==> src/rtl/sparse_mult_by_e_transpose.sv <==
// ---------------------------------------------------------------------------
// sparse_mult_by_e_transpose
//
// Expands each accepted input word into a frame of OUTPUT_LEN output beats.
// Every beat is zero except beat NZ_INDEX. That beat carries the captured word
// with each of its three lanes rotated right by SHIFT bits inside the lane.
//
// Parameters
//   WIDTH      data word width, three equal lanes of WIDTH/3 bits
//   OUTPUT_LEN number of output beats emitted per input word
//   NZ_INDEX   beat index that carries the non-zero block
//   SHIFT      per-lane circulant right rotation, 0..WIDTH/3-1
//
// Ports
//   i_clock        rising-edge clock
//   i_reset        synchronous, active-high reset
//   i_input_data   upstream word {high, mid, low}
//   i_input_valid  upstream valid
//   o_input_ready  upstream ready (high only while idle and out of reset)
//   o_output_data  downstream word
//   o_output_valid downstream valid
//   i_output_ready downstream ready
// ---------------------------------------------------------------------------
module sparse_mult_by_e_transpose #(
    parameter int WIDTH      = 96,
    parameter int OUTPUT_LEN = 11,
    parameter int NZ_INDEX   = 10,
    parameter int SHIFT      = 0
) (
    input  logic             i_clock,
    input  logic             i_reset,
    input  logic [WIDTH-1:0] i_input_data,
    input  logic             i_input_valid,
    output logic             o_input_ready,
    output logic [WIDTH-1:0] o_output_data,
    output logic             o_output_valid,
    input  logic             i_output_ready
);

    localparam int LANE = WIDTH / 3;
    localparam int BW   = $clog2(OUTPUT_LEN + 1);

    localparam logic [BW-1:0] LAST_BEAT = BW'(OUTPUT_LEN - 1);
    localparam logic [BW-1:0] NZ_BEAT   = BW'(NZ_INDEX);

    localparam logic [0:0] ST_IDLE = 1'b0;
    localparam logic [0:0] ST_EMIT = 1'b1;

    // Reject parameter sets that cannot describe a valid frame.
    if (WIDTH % 3 != 0) begin : g_bad_width
        $error("sparse_mult_by_e_transpose: WIDTH must be a multiple of 3");
    end
    if (OUTPUT_LEN < 1) begin : g_bad_len
        $error("sparse_mult_by_e_transpose: OUTPUT_LEN must be at least 1");
    end
    if (NZ_INDEX >= OUTPUT_LEN) begin : g_bad_nz
        $error("sparse_mult_by_e_transpose: NZ_INDEX must be below OUTPUT_LEN");
    end
    if (SHIFT >= WIDTH / 3) begin : g_bad_shift
        $error("sparse_mult_by_e_transpose: SHIFT must be below WIDTH/3");
    end

    // Rotate each lane right by SHIFT. A lane is doubled and shifted, so the
    // bits leaving the bottom come back in at the top of the same lane. No bit
    // crosses into a neighbouring lane.
    function automatic logic [WIDTH-1:0] rotate_lanes(input logic [WIDTH-1:0] word);
        logic [WIDTH-1:0]  result;
        logic [LANE-1:0]   lane;
        logic [2*LANE-1:0] doubled;
        result = '0;
        for (int i = 0; i < 3; i++) begin
            lane    = word[i*LANE +: LANE];
            doubled = {lane, lane} >> SHIFT;
            result[i*LANE +: LANE] = doubled[LANE-1:0];
        end
        return result;
    endfunction

    logic [0:0]       state;
    logic [BW-1:0]    beat;
    logic [BW-1:0]    next_beat;
    logic [WIDTH-1:0] captured;
    logic [WIDTH-1:0] out_data_q;

    assign next_beat = beat + BW'(1);

    // Ready is gated by reset. This keeps it low while reset is held, and it
    // rises in the first cycle after reset is released.
    assign o_input_ready  = (state == ST_IDLE) && !i_reset;
    assign o_output_valid = (state == ST_EMIT);
    assign o_output_data  = out_data_q;

    // The frame sequencer. The data register is loaded one beat ahead, so
    // every output comes straight from a flop. During a downstream stall the
    // output data and valid are held unchanged.
    always_ff @(posedge i_clock) begin
        if (i_reset) begin
            state      <= ST_IDLE;
            beat       <= '0;
            captured   <= '0;
            out_data_q <= '0;
        end else if (state == ST_IDLE) begin
            if (i_input_valid && o_input_ready) begin
                captured   <= i_input_data;
                beat       <= '0;
                state      <= ST_EMIT;
                out_data_q <= (NZ_BEAT == '0) ? rotate_lanes(i_input_data) : '0;
            end
        end else begin
            if (i_output_ready) begin
                if (beat == LAST_BEAT) begin
                    state      <= ST_IDLE;
                    beat       <= '0;
                    out_data_q <= '0;
                end else begin
                    beat       <= next_beat;
                    out_data_q <= (next_beat == NZ_BEAT) ? rotate_lanes(captured) : '0;
                end
            end
        end
    end

endmodule

==> config.mk <==
export PLATFORM = ihp-sg13g2
export DESIGN_NAME = sparse_mult_by_e_transpose
export DESIGN_NICKNAME = d
export VERILOG_FILES = /design/src/rtl/sparse_mult_by_e_transpose.sv
export SDC_FILE = /design/constraint.sdc
export NUM_CORES = 1
export LEC_CHECK = 0
export ABC_AREA = 1
export ABC_CLOCK_PERIOD_IN_PS = 2610
export BUFFER_PORTS_ARGS = -buffer_cell sg13g2_buf_4
export CAP_MARGIN = 10
export CORE_ASPECT_RATIO = 1.5
export CORE_MARGIN = 30
export CORE_UTILIZATION = 59
export CTS_CLUSTER_SIZE = 4
export DETAILED_ROUTE_END_ITERATION = 12
export GPL_TIMING_DRIVEN = 0
export PLACE_DENSITY_LB_ADDON = 0.15
export SLEW_MARGIN = 20
export SYNTH_ARGS = -nofsm -noshare
export SYNTH_HDL_FRONTEND = slang
export SYNTH_SLANG_ARGS = --single-unit
==> constraint.sdc <==
create_clock -name i_clock -period 2.61 [get_ports i_clock]
set_input_delay 0.522 -clock i_clock [delete_from_list [all_inputs] [get_ports i_clock]]
set_output_delay 0.522 -clock i_clock [all_outputs]
set_load 0.005 [all_outputs]
== Yosys cells after proc, flatten, opt, wreduce, memory -nomap -nowiden ==
Cells that the tools add are included.

* Word-level logic and storage cells: 28
* Bits in latches: 0
* Bits in registers: 197
* ROM bits: 0
* Output and inout port bits: 98
* Bits of input ports: 100
* Memories: 0
* Memory bits (writable): 0

* Magnitude comparators: 0
* Div/mod/pow operators: 0
* Equality and inequality tests: 3
* Multiplexer cells: 13
* Add/subtract/negate cells: 1
* Shift-type cells: 0
* Bitwise operators: 1
* Reductions and logical operators: 6
* Multipliers: 0

{| class="wikitable"
|+ Operators with widths
! operator !! number
|-
| 96-bit two-way mux || 5
|-
| 4-bit two-way mux || 4
|-
| 4-bit == test (second input constant) || 2
|-
| 4-bit by 1-bit adder with 4-bit output (second input constant) || 1
|-
| 1-bit two-way mux || 4
|-
| 2-bit AND reduction || 2
|-
| 1-bit logical AND || 2
|-
| 2-bit inequality test (second input constant) || 1
|-
| 2-bit nonzero test || 1
|-
| 1-bit logical NOT || 1
|-
| 1-bit NOT || 1
|}

== Logic depth before layout (Yosys ltp) ==
* Word-level depth: 6
* Depth in mapped cells: 9
* Depth with buffers taken out: 7

== Least setup slack after synthesis ==
No wires, ideal clock.

* Kind: input to register
* Start point: in i_reset
* End point: reg out_data_q[85] (netlist: o_output_data[85])
* Stages on the path: 9
* Buffers on the path: 5
* Arrival time: 1.142 ns
* Data required time: 2.484 ns
* Setup time: 0.126 ns
* Slack: 1.342 ns
* Path through: buf_8 -> nor3_2 -> buf_4 -> nor2b_2 -> buf_8 -> buf_16 -> buf_8 -> nand2_2 -> a21oi_1

* Word-level cells in the longest chain between the ends: 5

{| class="wikitable"
|+ Ends and longest elaborated chain
! element !! RTL line !! RTL
|-
| start, declared || 31 || <nowiki>input logic i_reset,</nowiki>
|-
| 1-bit logical NOT || 89 || <nowiki>assign o_input_ready = (state == ST_IDLE) && !i_reset;</nowiki>
|-
| 1-bit logical AND || 89 ||
|-
| 1-bit logical AND || 103 || <nowiki>if (i_input_valid && o_input_ready) begin</nowiki>
|-
| 2-bit nonzero test (no source line) || -- ||
|-
| 2-bit AND reduction (no source line) || -- ||
|-
| end signal, assigned || 107 || <nowiki>out_data_q <= (NZ_BEAT == '0) ? rotate_lanes(i_input_data) : '0;</nowiki>
|-
| end signal, assigned || 117 || <nowiki>out_data_q <= (next_beat == NZ_BEAT) ? rotate_lanes(captured) : '0;</nowiki>
|-
| end, declared || 83 || <nowiki>logic [WIDTH-1:0] out_data_q;</nowiki>
|}

Parallel ways exist; a longest one is shown, timed or not.
A chain may end at the register's enable or synchronous reset.

== Worst setup path in the final report ==
* Start point: in i_reset
* End point: reg out_data_q[94] (netlist: o_output_data[94])

The elaborated chain is that of the path after synthesis.

==> impl_metrics.tcl <==
set metrics [dict create \
    dieArea_um2 51350 \
    fill_cells 1021 \
    gp_congestion 0.5390 \
    grt_pass1_vias 7928 \
    layout_common_cells "291 x nand2_1, 215 x buf_4, 197 x dfrbpq_1, 197 x tiehi, 107 x inv_1" \
    cts-root-buf "buf_8" \
    fanout_violations 1 \
    die_y_um 262.9 \
    r2r_cells 10 \
    synth_cell_type_count 21 \
    initial_utilization 0.5994 \
    power.share.clock 0.364 \
    nWellTaps 0 \
    setup_violations 0 \
    port_buffers 196 \
    r2r-end "o_output_data[94]" \
    vdd_ir_drop_max_v 0.006682 \
    wl_per_cell_um 24.88 \
    syn_inst 987 \
    finalSetupTns_ps 0 \
    max_freq_mhz 557.8 \
    hpwl_um 29320 \
    worstPathRequired_ps 2860 \
    finalCritPeriodShare 0.6868 \
    grt_max_degree 17 \
    viasPerCell 5.230 \
    fin_total_pwr_mw 7.480 \
    drive_gt1_frac 0.2080 \
    ios 198 \
    cts_tree "built" \
    htreeDepth 5 \
    p_sw_mw 1.221 \
    fin_area_um2 22520 \
    post-route-drc-count 0 \
    powerDensity_nw_per_um2 332.2 \
    cts_resized 0 \
    ctsHoldBuffers 0 \
    std_cell_rows 53 \
    ant_nets 0 \
    min_path_cells 2 \
    area_growth_syn_to_layout_pct 39.03 \
    power_leakage_nw 453.2 \
    coreArea_um2 27020 \
    track_usage 0.09663 \
    sw_frac_of_total 0.1633 \
    clock_skew_ps 14.16 \
    slew_headroom 0.8923 \
    overflow 0 \
    outcome "complete, but fails checks" \
    maxCapViolations 0 \
    hold_viol 0 \
    drt_iter0_drc 460 \
    cts_setup_buffers 0 \
    ys_seq_elements 197 \
    antenna_found_initial 0 \
    clockBufferDepth 3 \
    maxSlewViolCount 0 \
    drt_first_pass_iters 5 \
    p_int_mw 6.258 \
    hold_class "reg2reg" \
    critPathCaptureType "register" \
    totalWireLength_um 37450 \
    start_kind "input port" \
    max_slew.worst_pin.slew_ps 270.0 \
    via_count 7871 \
    path_clk_slew_ps 30 \
    min_to "beat[2]" \
    hold_start "beat[2]" \
    placed_cell_area_um2 20970 \
    cts_buffers 49 \
    layout_min_cycle_time_ps 1793 \
    r2r_setup_slack_ps 990 \
    ys_warn_count 1 \
    p_comb_frac 0.067 \
    synth_area_per_cell_um2 16.41 \
    seq_power_share 0.569 \
    cp_max_fo 8 \
    cp.arrival_ps 2040 \
    clock_latency_ps 380 \
    path_class "in2reg" \
    rr_startpoint "o_output_valid" \
    layout_commonest_cell "nand2_1" \
    netlist_area_um2 16200 \
    cp-startpoint "i_reset" \
    violations "fanout limit" \
    die_w_um 195.3 \
    diodes 0 \
    grt_pass1_wl_um 56150 \
    grt_setup_unrepaired "false" \
    yosysSeqAreaShare 0.5958 \
    nets 1602 \
    cts_sinks 197 \
]
## layer usage
layer	GRT usage	routed length (um)	vias up
Metal1	-	-	4149
Metal2	0.2646	20790	3508
Metal3	0.1338	14830	208
Metal4	0.003959	1771	6
Metal5	0	54	-
## per-stage QoR
stage | std cells | hold slack (ps) | utilization | setup slack (ps)
5_1_grt | 1505 | 271.3 | 0.8333 | 694.9
3_5_place_dp | 1448 | 284.2 | 0.7759 | 397.3
3_3_place_gp | 1379 | 282.4 | 0.7573 | 1175
2_1_floorplan | 1183 | 271.3 | - | 1342
4_1_cts | 1502 | 286.7 | 0.8325 | 775.9
6_report | 1505 | 293.6 | 0.8333 | 817.3
## cells by family after synthesis
family                    after synthesis  share of synthesized area
DFF                                   197                     0.5958
buffers and inverters                 181                    0.09387
and+or+nand+nor                       410                     0.1986
other                                   1                  0.0004481
AOI/OAI and AO/OA                     197                     0.1103
xor gates and xnor gates                1                  0.0008962
## power by group through the flow
stage | sequential (mW) | clock (mW) | combinational, mW
final | 4.25 | 2.72 | 0.502
after global routing | 4.26 | 2.86 | 0.555
after CTS | 4.25 | 2.74 | 0.493
after detailed placement | 4.29 | 0 | 0.485
after global placement | 4.29 | 0 | 0.435
after floorplan | 4.28 | 0 | 0.277
## registers in the layout, summed over array words and instances, names as in the netlist
signal          count
captured           96
o_output_data      96
beat                4
o_output_valid      1
## cell usage after synthesis
cell type,instances,area share
buf_2,20,0.011
nor2_1,5,0.0022
nor3_1,96,0.054
buf_8,11,0.016
nor2_2,1,0.00067
nor2b_2,1,0.00078
nand2_1,291,0.13
inv_1,102,0.034
a21oi_1,99,0.055
o21ai_1,98,0.055
inv_2,2,0.00090
nand3_1,2,0.0011
nand2b_1,1,0.00056
dfrbpq_1,197,0.60
buf_4,19,0.017
xnor2_1,1,0.00090
nand2_2,12,0.0081
buf_16,1,0.0028
tiehi,1,0.00045
buf_1,26,0.012
nor3_2,1,0.0010
## final cells by class
| class | instances | area [um^2] | area share |
|---|---|---|---|
| sequential | 197 | 9651 | 0.4286 |
| multi-input combinational | 608 | 5019 | 0.2229 |
| timing repair buffer | 268 | 3368 | 0.1495 |
| clock buffer | 49 | 1504 | 0.06680 |
| tie | 197 | 1430 | 0.06349 |
| buffer | 77 | 950.7 | 0.04222 |
| inverter | 104 | 569.7 | 0.02530 |
| clock inverter | 5 | 27.22 | 0.001209 |
## critical path, cell delays in order
cell	delay (ps)
buf_8	60
buf_1	230
nor3_2	90
buf_4	140
nor2b_2	70
buf_8	110
buf_16	80
buf_1	180
buf_8	130
buf_1	240
nand2_2	80
a21oi_1	90
## worst max-delay path by stage
| stage | endpoint | slack [ps] |
|---|---|---|
| 3_5_place_dp | o_output_data[87] | 400 |
| 6_report | o_output_data[94] | 820 |
| 5_1_grt | captured[44] | 690 |
| 2_1_floorplan | o_output_data[85] | 1340 |
| 4_1_cts | o_output_data[87] | 780 |
| 3_3_place_gp | o_output_data[94] | 1170 |
(Power assumes the default switching activity.)
